[config.mk]
export PLATFORM = asap7
export DESIGN_NAME = int2float_engine
export DESIGN_NICKNAME = d
export VERILOG_FILES = /design/src/rtl/int2float_pkg.sv /design/src/rtl/int2float_engine_fp_round.sv /design/src/rtl/int2float_engine.sv
export SDC_FILE = /design/constraint.sdc
export NUM_CORES = 1
export LEC_CHECK = 0
export BUFFER_PORTS_ARGS = -buffer_cell BUFx2_ASAP7_75t_R
export CAP_MARGIN = 10
export CORE_ASPECT_RATIO = 2
export CORE_UTILIZATION = 39
export CORNER = BC
export CTS_CLUSTER_SIZE = 40
export DETAILED_ROUTE_END_ITERATION = 7
export SLEW_MARGIN = 20
export SYNTH_ARGS = -nofsm -noshare
export SYNTH_HDL_FRONTEND = slang
export SYNTH_HIERARCHICAL = 1
export SYNTH_MINIMUM_KEEP_SIZE = 0
export SYNTH_SLANG_ARGS = --single-unit
[constraint.sdc]
# times in ps, capacitances in fF
create_clock -name clk -period 190 [get_ports clk]
set_input_delay 28.5 -clock clk [delete_from_list [all_inputs] [get_ports clk]]
set_output_delay 28.5 -clock clk [all_outputs]
set_load 0.5 [all_outputs]
[src/rtl/int2float_pkg.sv]
// int2float_pkg: shared state enum, fp16 field widths and the packed fp16 result type.
package int2float_pkg;
    localparam int INT_W   = 16;
    localparam int EXP_W   = 5;
    localparam int MAN_W   = 10;
    localparam int FP_BIAS = 15;
    localparam logic [EXP_W-1:0] EXP_TOP = EXP_W'(2 * FP_BIAS);

    typedef enum logic [3:0] {
        IDLE, RD_HI, RD_LO, ABS, NORM, ROUND, WR_HI, WR_LO, DONE
    } i2f_state_t;

    typedef struct packed {
        logic             sign;
        logic [EXP_W-1:0] exp;
        logic [MAN_W-1:0] man;
    } fp16_t;
endpackage

[src/rtl/int2float_engine_fp_round.sv]
// fp_round: mantissa extraction from a normalized magnitude; rounds to nearest even
// when INT2FLOAT_ROUND_EN is defined, otherwise truncates.
module fp_round
    import int2float_pkg::*;
(
    input  logic [INT_W-1:0] i_mag,
    input  logic [EXP_W-1:0] i_exp,
    output logic [MAN_W-1:0] o_man,
    output logic [EXP_W-1:0] o_exp
);
    logic           w_inc;
    logic           w_unused;
    logic [MAN_W:0] w_sum;
`ifdef INT2FLOAT_ROUND_EN
    assign w_inc    = i_mag[4] & ((|i_mag[3:0]) | i_mag[5]);
    assign w_unused = i_mag[INT_W-1];
`else
    assign w_inc    = 1'b0;
    assign w_unused = ^{i_mag[INT_W-1], i_mag[4:0]};
`endif
    // A carry out of the mantissa renormalizes by bumping the exponent; the field wraps to 0.
    assign w_sum = {1'b0, i_mag[14:5]} + {{MAN_W{1'b0}}, w_inc};
    assign o_man = w_sum[MAN_W-1:0];
    assign o_exp = i_exp + {{(EXP_W-1){1'b0}}, w_sum[MAN_W]};
endmodule

[src/rtl/int2float_engine.sv]
// int2float_engine: reads a 16-bit integer from data_mem, normalizes it serially and writes back fp16.
// Rounding mode selected by INT2FLOAT_ROUND_EN (see fp_round).
module int2float_engine
    import int2float_pkg::*;
#(
    parameter logic [7:0] SRC_ADDR = 8'd0,
    parameter logic [7:0] DST_ADDR = 8'd2
) (
    input  logic       clk,
    input  logic       reset,
    input  logic       start,
    input  logic [7:0] mem_rdata,
    output logic [7:0] mem_addr,
    output logic       mem_read,
    output logic       mem_write,
    output logic [7:0] mem_wdata,
    output logic       busy,
    output logic       done
);
    i2f_state_t       r_state;
    logic [7:0]       r_int_hi;
    logic [7:0]       r_int_lo;
    logic             r_sign;
    logic [INT_W-1:0] r_mag;
    logic [EXP_W-1:0] r_exp;
    fp16_t            r_result;
    logic [INT_W-1:0] w_int;
    logic [INT_W-1:0] w_abs;
    logic [MAN_W-1:0] w_man;
    logic [EXP_W-1:0] w_exp;

    assign w_int = {r_int_hi, r_int_lo};
    // 0x8000 negates to itself, which read as unsigned is the required 32768.
    assign w_abs = w_int[INT_W-1] ? -w_int : w_int;

    fp_round u_round (
        .i_mag (r_mag),
        .i_exp (r_exp),
        .o_man (w_man),
        .o_exp (w_exp)
    );

    always_ff @(posedge clk or negedge reset) begin
        if (!reset) begin
            r_state  <= IDLE;
            r_int_hi <= '0;
            r_int_lo <= '0;
            r_sign   <= 1'b0;
            r_mag    <= '0;
            r_exp    <= '0;
            r_result <= '0;
        end else begin
            case (r_state)
                IDLE, DONE: r_state <= start ? RD_HI : r_state;
                RD_HI: begin
                    r_int_hi <= mem_rdata;
                    r_state  <= RD_LO;
                end
                RD_LO: begin
                    r_int_lo <= mem_rdata;
                    r_state  <= ABS;
                end
                ABS: begin
                    r_sign   <= w_int[INT_W-1];
                    r_mag    <= w_abs;
                    r_exp    <= EXP_TOP;
                    r_result <= '0;
                    r_state  <= (w_abs == '0) ? WR_HI : NORM;
                end
                NORM: begin
                    if (r_mag[INT_W-1]) begin
                        r_state <= ROUND;
                    end else begin
                        r_mag <= r_mag << 1;
                        r_exp <= r_exp - 1'b1;
                    end
                end
                ROUND: begin
                    r_result <= '{sign: r_sign, exp: w_exp, man: w_man};
                    r_state  <= WR_HI;
                end
                WR_HI:   r_state <= WR_LO;
                WR_LO:   r_state <= DONE;
                default: r_state <= IDLE;
            endcase
        end
    end

    always_comb begin
        mem_read  = (r_state == RD_HI) || (r_state == RD_LO);
        mem_write = (r_state == WR_HI) || (r_state == WR_LO);
        mem_addr  = (r_state == RD_HI) ? SRC_ADDR :
                    (r_state == RD_LO) ? SRC_ADDR + 8'd1 :
                    (r_state == WR_HI) ? DST_ADDR :
                    (r_state == WR_LO) ? DST_ADDR + 8'd1 : 8'd0;
        mem_wdata = (r_state == WR_HI) ? r_result[15:8] :
                    (r_state == WR_LO) ? r_result[7:0] : 8'd0;
        busy      = (r_state != IDLE) && (r_state != DONE);
        done      = (r_state == DONE);
    end
endmodule

# Word level (Yosys, flattened, before mapping)
# Cells that the tools add are included.
[word_totals]
regBits = 58
in_bits = 11
out_inout_bits = 20
elab_cells = 51
[classes]
add_sub_neg = 2
n_eq_ne = 12
n_mux = 16
reduce_logical = 11
[op_table]
columns = ["op", "n"]
rows = [
  ["one-hot mux 16 bit (2 select lines)", 2],
  ["two-way mux 16 bit", 2],
  ["one-hot mux 4 bit (8 select lines)", 1],
  ["== test 4 x 3 -> 1 bit, second input constant", 4],
  ["logical NOT 16 bit", 1],
  ["two-way mux 8 bit", 2],
  ["negator 16 bit", 1],
  ["two-way mux 2 bit", 5],
  ["one-hot mux 5 bit (2 select lines)", 1],
  ["== test 4 x 2 -> 1 bit, second input constant", 2],
  ["two-way mux 4 bit", 2],
  ["!= test 2 bit, second input constant", 3],
  ["two-way mux 5 bit", 1],
  ["subtractor 5 x 1 -> 5 bit, second input constant", 1],
  ["== test 4 x 1 -> 1 bit, second input constant", 1],
  ["== test 4 bit, second input constant", 1],
  ["logical NOT 4 bit", 1],
  ["!= test 4 bit, second input constant", 1],
  ["AND reduction 2 bit", 2],
  ["nonzero test 2 bit", 2],
  ["nonzero test 4 bit", 1],
  ["logical OR 1 bit", 2],
  ["OR reduction 2 bit", 1],
  ["logical AND 1 bit", 1],
]

# Depth between registers and ports, before layout
# Gate-level depths: netlist (run 1).
[depth]
ltp_word = 5
ltp_mapped = 8
mapped_depth_nobuf = 6

# Cells and area by module
# Netlist (run 1), hierarchy kept.
[modules_own_cells]
columns = ["mod", "n_inst", "cells_per_inst", "area_per_inst_um2", "seq_area_each_um2"]
rows = [
  ["int2float_engine", 1, 346, 49.397, 21.987],
  ["fp_round", 1, 15, 1.094, 0.000],
]

# Worst setup path before layout (run 1)
# OpenSTA, ideal clock, no wires.
[synth_timing]
path_kind = "register to register"
from = "register r_int_hi[0]"
to = "register r_state[1]"
setup_time_ps = 14.6
t_arrival_ps = 191.1
required_time_ps = 175.4
path_slack_ps = -15.7
path_stages_with_launch = 8
path_buffers = 1
synth_period_minus_slack_ps = 205.7
cell_sequence = "DFFASRHQNx1 > BUFx6f > AND4x2 > AND4x2 > OR3x2 > AND4x1 > AND4x1 > OA21x2"
[synth_via]
elab_chain_len = 5
[synth_rtl]
columns = ["element", "line_no", "rtl"]
rows = [
  ["from (decl)", "int2float_engine.sv:21", "logic [7:0] r_int_hi;"],
  ["from (signal assigned)", "int2float_engine.sv:56", "r_int_hi <= mem_rdata;"],
  ["negator 16 bit", "int2float_engine.sv:34", "assign w_abs = w_int[INT_W-1] ? -w_int : w_int;"],
  ["two-way mux 16 bit *", "int2float_engine.sv:34", ""],
  ["logical NOT 16 bit *", "int2float_engine.sv:68", "r_state <= (w_abs == '0) ? WR_HI : NORM;"],
  ["two-way mux 2 bit *", "int2float_engine.sv:68", ""],
  ["one-hot mux 4 bit (8 select lines) *", "int2float_engine.sv:53", "case (r_state)"],
  ["to (signal assigned)", "int2float_engine.sv:54", "IDLE, DONE: r_state <= start ? RD_HI : r_state;"],
  ["to (signal assigned)", "int2float_engine.sv:68", ""],
  ["to (decl)", "int2float_engine.sv:20", "i2f_state_t r_state;"],
]
# Every way passes the cells marked *; elsewhere a longest branch is shown, timed or not.
# A chain may end at the register's enable or synchronous reset.

# Final worst setup path (run 1)
[layout_timing]
from = "register r_state[0]"
to = "output port mem_read"
[layout_via]
elab_chain_len = 2
elab_cells_between_ends = 3
classes_between = "2 x eq/ne; 1 x reduce/logical"
[layout_rtl]
columns = ["element", "line_no", "rtl"]
rows = [
  ["== test 4 x 1 -> 1 bit or == test 4 x 2 -> 1 bit (tied branches)", "int2float_engine.sv:90", "mem_read = (r_state == RD_HI) || (r_state == RD_LO);"],
  ["logical OR 1 bit *", "int2float_engine.sv:90", ""],
  ["to (decl)", "int2float_engine.sv:14", "output logic mem_read,"],
]
# Marks and branches as above.

==> metrics.md, run 1 <==
| Metric | Value |
|---|---|
| Crit path kind | register to output port |
| Pre-CTS setup slack | -0.712 ps |
| Worst relative slew slack | 76.3% |
| Clock root buffer | BUFx4 |
| Pwr dens | 52800 mW/mm^2 |
| Slowest CP cell | DFFASRHQNx1 |
| Grt ovf | 0 |
| Data arrival time of the critical path | 185 ps |
| First-pass GRT wire length | 1570 microns |
| Detailed-route vias per instance | 5.66 |
| Final Non-Filler Cells | 604 |
| Htree depth | 3 |
| Fin crit period | 213 ps |
| Count of pins over their slew limit | 0 |
| TNS Setup | -241 ps |
| Final Skew | 2.78 ps |
| Worst-path clk slew | 14 ps |
| Antenna Violating Nets Remaining | 0 |
| Final setup fails | 15 |
| Cell row count | 59 |
| Worst skew pair latency | 46 ps |
| Reg2reg end | r_state[1]$_DFFE_PN0P_ |
| Pin count of the biggest net entering global routing | 23 |
| Switching pwr | 1.24 mW |
| Post-route setup slack | -23.2 ps |
| Hold/Removal Path Class | input pin to async pin |
| Gp weighted congestion | 0.550 |
| Worst path cell trace | INVx2 > BUFx6f > AND4x1 > OR2x2 > BUFx3 |
| Util after Layout | 50.6% |
| GRT Total Usage | 6.86% |
| Die Height | 18.1 microns |
| DRC | 0 |
| Clk buf depth | 2 |
| Storage element area | 22.0 sq um |
| Area Overhead vs Synth | 27.8% |
| Crit Path Max Fanout | 4 |
| IO buf count | 24 |
| Required time worst endpoint | 162 ps |
| Hold Fails Final Rpt | 0 |
| Worst-margin pin slew | 75.8 ps |
| CP endpoint | mem_read |
| Post-layout power | 3.40 mW |
| # fillers | 705 |
| Final Cycle Share | 112% |
| Flop pwr share | 27.1% |
| Final net count | 493 |
| Area of the multi-input gates | 23.4 sq um |
| Die area | 181 sq um |
| Critical path startpoint | r_state[0]$_DFFE_PN0P_ |
| Combinational share of power | 60.1% |
| CP endpoint kind | output port |
| Status | finished, violations left |
| CTS tree | built |
| Mean Syn Cell Area | 0.140 sq um |
| YS warnings | 33 |
| Die Width | 10.0 microns |
| Fraction of layout cells with a size suffix above 1 | 36.6% |
| Vias in the first global route | 3367 |
| Placed cell count | 564 |
| CTS sink count | 58 |
| Pint | 2.16 mW |
| HPWL Detailed | 725 microns |
| CP max stage delay | 55 ps |
| CTS Buf Count | 9 |
| Max-Cap Viols | 0 |
| Ports | 31 |
| Core area | 127 sq um |
| Routed wire length | 977 microns |
| Mapped Cells | 359 |
| Initial core utilization | 39.6% |
| Leakage Power | 33.7 nW |
| Clock power share | 12.8% |
| Antenna diodes | 0 |
| Fmax | 4690 MHz |
| Starting DRT DRC Count | 65 |
| R2R cell count | 6 |
| Cell Area, Synth | 50.4 sq um |
| Highest-count cells in the layout ignoring fill and taps | DFFASRHQNx1 (58), TIEHIx1 (58), BUFx3 (50) |
| Routed length per instance | 1.62 microns |
| Critical R2R Launch | r_int_lo[3]$_DFFE_PN0P_ |
| Total iterations of the first detailed-routing run | 3 |
| Switch share | 36.4% |
| RSZ-0062 raised after global routing | true |
| Worst VDD drop | 9860 uV |
| Via count | 3419 |
| Startpoint types | register |
| R2R Setup Slk | -3 ps |
| Failing checks | setup timing |
[registers in the layout, summed over array words and instances, names as in the netlist]
signal    cells
r_exp         5
r_int_hi      8
r_int_lo      8
r_mag        16
r_result     16
r_sign        1
r_state       4
[metal layers]
metal	wire length, microns	vias up	GRT usage [%]
M4	44	20	2.02
M3	591	104	16.7
M5	19	0	2.07
M1	-	1368	-
M2	321	1927	12.1
M6	0	0	0
M7	0	-	0
[how the worst min path moves through the flow]
| stage | from | endpoint | slack (ps) | cells past startpoint |
|---|---|---|---|---|
| 6_report | reset | r_mag[0]$_DFFE_PN0P_ | 4 | 2 |
| 5_1_grt | reset | r_mag[0]$_DFFE_PN0P_ | 4 | 2 |
| 4_1_cts | reset | r_mag[0]$_DFFE_PN0P_ | 4 | 2 |
| 3_5_place_dp | r_mag[0]$_DFFE_PN0P_ | r_mag[0]$_DFFE_PN0P_ | 39 | 1 |
| 3_3_place_gp | r_mag[0]$_DFFE_PN0P_ | r_mag[0]$_DFFE_PN0P_ | 38 | 1 |
| 2_1_floorplan | reset | r_exp[0]$_DFFE_PN0P_ | 12 | 0 |
[power by group through the flow]
| stage | registers, mW | clock network (mW) | logic [mW] |
|---|---|---|---|
| 2_1_floorplan | 0.938 | 0 | 1.55 |
| 3_3_place_gp | 0.936 | 0 | 1.83 |
| 3_5_place_dp | 0.940 | 0 | 1.84 |
| 4_1_cts | 0.922 | 0.441 | 2.00 |
| 5_1_grt | 0.934 | 0.455 | 2.13 |
| 6_report | 0.922 | 0.435 | 2.04 |
[timing repair]
action / in CTS / in global routing
setup endpoints to repair: 16 / 29
setup buffers: 11 / 4
resized for setup: 20 / 11
hold endpoints to repair: 36 / 0
cloned: 1 / 2
hold buffers: 9 / 0
pin swaps: 8 / 6
[through the flow]
step           instance area [sq um]  hold slack, ps
4_1_cts                         63.5            4.15
5_1_grt                         64.4            3.60
3_5_place_dp                    58.9            39.1
2_1_floorplan                   53.2            11.6
3_3_place_gp                    58.9            38.4
6_report                        64.4            3.86
[cell type report]
class / count / area share [%]
Clock buffer: 15 / 3.17
Inverter: 36 / 2.51
Multi-Input combinational cell: 216 / 36.4
Sequential cell: 58 / 34.1
Tap cell: 118 / 5.34
Tie cell: 64 / 4.35
Timing Repair Buffer: 97 / 14.1
[worst max-delay path: cells and delay by family, from the launching register on]
kind	cells	cell delay [ps]
buffers and inverters	3	41
DFF	1	55
and+or+nand+nor	2	41
No activity file was read; power rests on OpenSTA's default activity.
==> inputs of run 2 (changes only) <==
--- a/config.mk
+++ b/config.mk
@@ -5,6 +5,8 @@
 export SDC_FILE = /design/constraint.sdc
 export NUM_CORES = 1
 export LEC_CHECK = 0
+export ABC_AREA = 1
+export ABC_CLOCK_PERIOD_IN_PS = 190
 export BUFFER_PORTS_ARGS = -buffer_cell BUFx2_ASAP7_75t_R
 export CAP_MARGIN = 10
 export CORE_ASPECT_RATIO = 2
==> run 2 against run 1 <==
Compared with the run above: the flow still finishes with violations (setup timing); final cell count rose by 3.1%; area after synthesis rose by 2.8%; via count rose by 2.3%; largest cell class unchanged.
==> metrics.md, run 2 <==
| Metric | Value |
|---|---|
| Final net count | 509 (+3.2%) |
| Fmax | 4710 MHz (+0.37%) |
| Starting DRT DRC Count | 124 (+91%) |
| Required time worst endpoint | 162 ps (about the same) |
| Pwr dens | 51900 mW/mm^2 (-1.8%) |
| M3 usage | 16.5% (-0.15 points) |
| Vias in the first global route | 3401 (+1.0%) |
| Fraction of layout cells with a size suffix above 1 | 32.6% (-4.0 points) |
| Worst relative slew slack | 84.8% (+8.5 points) |
| CP max stage delay | 52 ps (-3 ps) |
| Crit path kind | register to output port |
| Highest-count cells in the layout ignoring fill and taps | DFFASRHQNx1 (58), TIEHIx1 (58), INVx1 (55) |
| Routed length per instance | 1.66 microns (+2.4%) |
| Routed wire length | 1030 microns (+5.6%) |
| Mapped Cells | 369 (+2.8%) |
| Slowest CP cell | DFFASRHQNx1 |
| Antenna Violating Nets Remaining | 0 (unchanged) |
| Pin count of the biggest net entering global routing | 32 (+39%) |
| Grt ovf | 0 (unchanged) |
| M2 usage | 14.2% (+2.1 points) |
| GRT Total Usage | 7.17% (+0.31 points) |
| Top post-synthesis cells by area | DFFASRHQNx1 (42%), NAND2x1 (5.4%), NOR2x1 (5.2%), INVx1 (4.8%), OAI21x1 (4.1%) |
| Crit Path Max Fanout | 6 (+2) |
| TNS Setup | -293 ps (-52.0 ps) |
| Busiest grt layer | M3 |
| Async SR Flop Fraction | 100% |
| Detailed-route vias per instance | 5.61 (-0.87%) |
| YS warnings | 33 (unchanged) |
| Hold/Removal Path Class | input pin to register |
| Via count | 3496 (+2.3%) |
| Fin crit period | 212 ps (-0.796 ps) |
| Cell row count | 60 (+1.7%) |
| Worst path cell trace | INVx4 > BUFx6f > NOR2x2 > AND3x1 > INVx1 > NAND2x1 > BUFx3 |
| Final setup fails | 29 (+14) |
| Ports | 31 (unchanged) |
| Final Cycle Share | 112% (-0.42 points) |
| Worst skew pair latency | 47 ps (about the same) |
| Htree depth | 3 (unchanged) |
| Worst-margin pin slew | 48.6 ps (-27.2 ps) |
| Antenna diodes | 0 (unchanged) |
| Sequential area share after synthesis | 42.4% |
| Count of pins over their slew limit | 0 (unchanged) |
| Die Width | 10.1 microns (+1.1%) |
| Commonest cells in the netlist | DFFASRHQNx1 (58), INVx1 (57), NAND2x1 (32) |
| First-pass GRT wire length | 1680 microns (+6.7%) |
| CTS sink count | 58 (unchanged) |
| Yosys cell types | 42 |
| GR Util M4 | 1.69% (-0.34 points) |
| Startpoint types | register |
| Status | finished, violations left |
| Area Overhead vs Synth | 26.6% |
| Core area | 131 sq um (+3.1%) |
| HPWL Detailed | 782 microns (+7.9%) |
| Cell Area, Synth | 51.8 sq um (+2.8%) |
| Area leader, netlist | DFFASRHQNx1 |
| Die area | 186 sq um (+2.3%) |
| R2R Setup Slk | -9 ps (-6 ps) |
| Clock root buffer | BUFx4 |
| Yosys top cell area share | 42.4% |
| Worst-path clk slew | 18 ps (+3 ps) |
| Leakage Power | 32.3 nW (-4.2%) |
| Failing checks | setup timing |
| Die Height | 18.3 microns (+1.2%) |
| CP endpoint kind | output port |
| Top FF cell, synth | DFFASRHQNx1 |
| CTS tree | built |
| Synth Register Bits | 58 |
| Largest regs | r_mag (16), r_result (16) |
| DRC | 0 (unchanged) |
| Total iterations of the first detailed-routing run | 4 (+1) |
| Hold Fails Final Rpt | 0 (unchanged) |
| CTS Buf Count | 9 (unchanged) |
| Most frequent cell after synthesis | DFFASRHQNx1 |
| Post-route setup slack | -22.4 ps (+0.796 ps) |
| IO buf count | 24 (unchanged) |
| Mean Syn Cell Area | 0.140 sq um (about the same) |
| Critical path's top delay family | flip-flops |
| Gp weighted congestion | 0.547 (-0.47%) |
| Data arrival time of the critical path | 184 ps (about the same) |
| Buf/Inv on CP | 4 (+1) |
| RSZ-0062 raised after global routing | true |
| Pre-CTS setup slack | -5.08 ps (-4.37 ps) |
| Initial core utilization | 39.5% (-0.11 points) |
| Final Skew | 3.56 ps (+0.788 ps) |
| Max-Cap Viols | 0 (unchanged) |
| Clk buf depth | 2 (unchanged) |
| Worst VDD drop | 8850 uV (-10%) |
run 2: kinds of logic (layout without fill, tap and decap cells):
group	after synthesis	after routing	synth area share, %
other	2	64	0.169
buffers and inverters	100	170	12.1
AND/OR/NAND/NOR	101	103	20.2
flip-flops	58	58	42.4
XOR/XNOR	12	12	3.77
AO/OA/AOI/OAI	96	96	21.3
run 2: path summary, 6_finish.rpt:
path	from	endpoint	depth (start not counted)
min	mem_rdata[7]	r_int_hi[7]$_DFFE_PN0P_	3
min reg2reg	r_mag[0]$_DFFE_PN0P_	r_mag[0]$_DFFE_PN0P_	1
max reg2reg	r_state[2]$_DFFE_PN0P_	r_exp[2]$_DFFE_PN0P_	7
max	r_state[1]$_DFFE_PN0P_	mem_read	7
min in group asynchronous	reset	r_int_hi[2]$_DFFE_PN0P_	3
max in group asynchronous	reset	r_mag[5]$_DFFE_PN0P_	3
run 2: routing by layer:
| metal | share of wire (%) | wire length, microns |
|---|---|---|
| M2 | 33 | 344 |
| M3 | 59 | 604 |
| M4 | 5.5 | 57 |
| M5 | 2.4 | 25 |
| M6 | 0 | 0 |
| M7 | 0 | 0 |
run 2: cell type report:
type	instances	area, sq um
clock buffers	11	1.33
clock inverters	5	0.437
fillers	737	65.6
inverters	62	2.99
multi-input cells	211	24.3
flip-flops and latches	58	22.0
well taps	120	3.50
tie cells	64	2.80
repair buffers	91	8.16
repair inverters	1	0.117
run 2: where the power goes:
group,total (mW),leakage [nW],switching [mW],internal (mW)
clock,0.379,1.39,0.191,0.188
sequential,0.917,6.54,0.159,0.758
combinational,2.11,24.4,1.11,0.997
run 2: through the flow:
stage / hold WS, ps / instances / utilization (%) / power, mW / area [sq um]
floorplan: 11.6 / 431 / - / 2.53 / 54.5
global placement: 33.0 / 575 / 45.7 / 2.80 / 60.0
detailed placement: 33.1 / 575 / 45.7 / 2.81 / 60.0
CTS: 5.16 / 617 / 49.3 / 3.34 / 64.6
global route: 4.44 / 623 / 50.0 / 3.53 / 65.6
finish: 6.50 / 623 / 50.0 / 3.40 / 65.6
run 2: timing repair:
action,CTS,global route
endpoints found under the hold margin,22,0
setup endpoints to repair,18,34
pin swaps,4,6
setup buffers,14,5
hold buffers,10,0
gates resized for setup,25,11
gates cloned,2,2
run 2: worst reg2reg max path, stage by stage, from the launching register on:
cell and delay (ps):
DFFASRHQNx1 52, BUFx3 22, NAND3x2 18, NOR2x2 12, AO21x2 28, AND2x4 21
AO21x2 20, NAND3x2 12
==> inputs of run 3 (changes only) <==
--- a/config.mk
+++ b/config.mk
@@ -6,7 +6,7 @@
 export NUM_CORES = 1
 export LEC_CHECK = 0
 export ABC_AREA = 1
-export ABC_CLOCK_PERIOD_IN_PS = 190
+export ABC_CLOCK_PERIOD_IN_PS = 180
 export BUFFER_PORTS_ARGS = -buffer_cell BUFx2_ASAP7_75t_R
 export CAP_MARGIN = 10
 export CORE_ASPECT_RATIO = 2
==> constraint.sdc (replaced) <==
# times in ps, capacitances in fF
create_clock -name clk -period 180 [get_ports clk]
set_input_delay 27 -clock clk [delete_from_list [all_inputs] [get_ports clk]]
set_output_delay 27 -clock clk [all_outputs]
set_load 0.5 [all_outputs]
==> run 3 against run 2 <==
Compared with the run above: the flow still finishes with violations (setup timing); via count is 7.0% higher; die area stayed put; critical path depth decreased by 1; clock skew is 0.66 ps lower; sequential cell count did not move.
==> metrics.md, run 3 (synthesis gave the netlist of run 2 again) <==
| Metric | Value |
|---|---|
| Flop pwr share | 24.0% (-3.0 points) |
| Required time worst endpoint | 153 ps (-9 ps) |
| Fin crit period | 217 ps |
| Startpoint types | register |
| Placed Instance Area | 61.9 sq um (+3.3%) |
| Grt ovf | 0 (unchanged) |
| Worst-margin pin slew | 76.4 ps (+27.8 ps) |
| Max-Cap Viols | 0 (unchanged) |
| Count of pins over their slew limit | 0 (unchanged) |
| Combinational share of power | 65.8% (+3.9 points) |
| Routed length per instance | 1.72 microns (+4.0%) |
| Via count | 3742 (+7.0%) |
| Worst VDD drop | 10600 uV (+20%) |
| Data arrival time of the critical path | 190 ps (+6 ps) |
| CP endpoint kind | output port |
| Highest-count cells in the layout ignoring fill and taps | BUFx3 (72), DFFASRHQNx1 (58), TIEHIx1 (58) |
| Hold Fails Final Rpt | 0 (unchanged) |
| Die Width | 10.1 microns (unchanged) |
| Antenna Violating Nets Remaining | 0 (unchanged) |
| Area Overhead vs Synth | 37.6% |
| Util after Layout | 54.3% (+4.3 points) |
| Leakage Power | 39.8 nW (+23%) |
| Worst-path clk slew | 16 ps (about the same) |
| HPWL Detailed | 793 microns (+1.3%) |
| RSZ-0062 raised after global routing | true |
| Clock power share | 10.2% (-1.0 points) |
| Core area | 131 sq um (unchanged) |
| Crit path kind | register to output port |
| Placed cell count | 594 (+3.3%) |
| Post-layout power | 4.04 mW (+19%) |
| Pin count of the biggest net entering global routing | 23 (-28%) |
| Failing checks | setup timing |
| Starting DRT DRC Count | 75 (-40%) |
| Worst relative slew slack | 76.1% (-8.7 points) |
| Switching pwr | 1.68 mW (+15%) |
| Gp weighted congestion | 0.569 (+4.0%) |
| Cell row count | 60 (unchanged) |
| Routed wire length | 1130 microns (+9.3%) |
| IO buf count | 24 (unchanged) |
| Die Height | 18.3 microns (unchanged) |
| Post-route setup slack | -37.1 ps (-14.7 ps) |
| Detailed-route vias per instance | 5.71 (+1.8%) |
| Fmax | 4610 MHz |
| R2R cell count | 8 (+1) |
| Commonest non-fill, non-tap cell in the layout | BUFx3 |
| Worst hold margin | 0.949 ps (-5.55 ps) |
| Worst skew pair latency | 46 ps (about the same) |
| Switch share | 41.6% (-1.3 points) |
| Pint | 2.36 mW (+21%) |
| Total iterations of the first detailed-routing run | 4 (unchanged) |
| CTS tree | built |
| Crit Path Max Fanout | 6 (unchanged) |
| Ports | 31 (unchanged) |
| Initial core utilization | 39.5% (unchanged) |
| Final net count | 541 (+6.3%) |
| Design area | 71.3 sq um (+8.6%) |
| Htree depth | 3 (unchanged) |
| Final setup fails | 61 (+110%) |
| Clock root buffer | BUFx4 |
| First-pass GRT wire length | 1760 microns (+4.9%) |
| Final Non-Filler Cells | 655 (+5.1%) |
| Hold/Removal Path Class | input pin to async pin |
| Die area | 186 sq um (unchanged) |
| Antenna diodes | 0 (unchanged) |
| DRC | 0 (unchanged) |
| Clk buf depth | 2 (unchanged) |
| Pwr dens | 56600 mW/mm^2 (+9.2%) |
| GRT Total Usage | 7.65% (+0.48 points) |
| Final Skew | 2.90 ps (-0.662 ps) |
| CTS Buf Count | 9 (unchanged) |
| Status | finished, violations left |
| Fraction of layout cells with a size suffix above 1 | 39.4% (+6.8 points) |
| Final Cycle Share | 121% |
| Largest regs | r_mag (16), r_result (16) |
| Vias in the first global route | 3562 (+4.7%) |
| CTS sink count | 58 (unchanged) |
==> run 3: cell count changes in the layout (fill, tap and decap cells not counted), moves of 5 or more <==
cell and delta:
BUFx6f +18, BUFx2 -9, AND2x4 +5, BUFx3 +20
AND2x2 -5
==> run 3: critical path, cell delays in order (launching register included) <==
cell	delay (ps)
DFFASRHQNx1	48
INVx2	10
NOR2x1	11
BUFx3	21
AND3x4	21
AO22x2	20
BUFx3	12
==> run 3: final timing paths <==
path                                           end  slack, ps                    from
max reg2reg                   r_exp[2]$_DFFE_PN0P_        -20  r_state[2]$_DFFE_PN0P_
min                        r_int_lo[6]$_DFFE_PN0P_        0.9                   reset
min in group clk            r_state[0]$_DFFE_PN0P_          5                   start
max in group asynchronous     r_exp[2]$_DFFE_PN0P_        122                   reset
min reg2reg                   r_mag[0]$_DFFE_PN0P_         38    r_mag[0]$_DFFE_PN0P_
max                                   mem_wdata[7]        -37  r_state[3]$_DFFE_PN0P_
==> run 3: power by group through the flow <==
stage / logic, mW / registers, mW / clock network (mW)
2_1_floorplan: 1.69 / 0.989 / 0
3_3_place_gp: 2.13 / 0.976 / 0
3_5_place_dp: 2.14 / 0.979 / 0
4_1_cts: 2.47 / 0.966 / 0.418
5_1_grt: 2.76 / 0.980 / 0.433
6_report: 2.66 / 0.967 / 0.412
==> run 3: per-layer routing <==
layer  global-route usage [%]  up-vias  share of wire [%]  wire length, microns
M7                          0        -                  0                     0
M6                          0        0                  0                     0
M5                       2.62        0                2.7                    30
M4                       1.66       29                5.9                    66
M3                       16.5      158                 56                   630
M2                       16.4     2104                 36                   402
M1                          -     1451                  -                     -
==> run 3: cell type report <==
cell class	count	area [sq um]
clock buffers	11	1.39
clock inverters	5	0.423
repair inverters	2	0.219
inverters	62	3.09
tie cells	64	2.80
flip-flops and latches	58	22.0
well taps	120	3.50
multi-input cells	211	25.3
fillers	699	60.0
repair buffers	122	12.6
==> run 3: what timing repair did <==
action,4_1_cts,5_1_grt
endpoints found under the setup margin,34,70
gates cloned,4,2
pin swaps,17,16
endpoints found under the hold margin,34,0
gates resized for setup,61,37
hold buffers,9,0
setup buffers,22,13
==> run 3: per-stage QoR <==
step	setup TNS, ps	setup WS [ps]
final	-1039	-37.1
after global routing	-1342	-44.3
after CTS	-813	-34.1
after detailed placement	-56.4	-10.8
after global placement	-37.9	-7.99
after floorplan	-182	-19.4
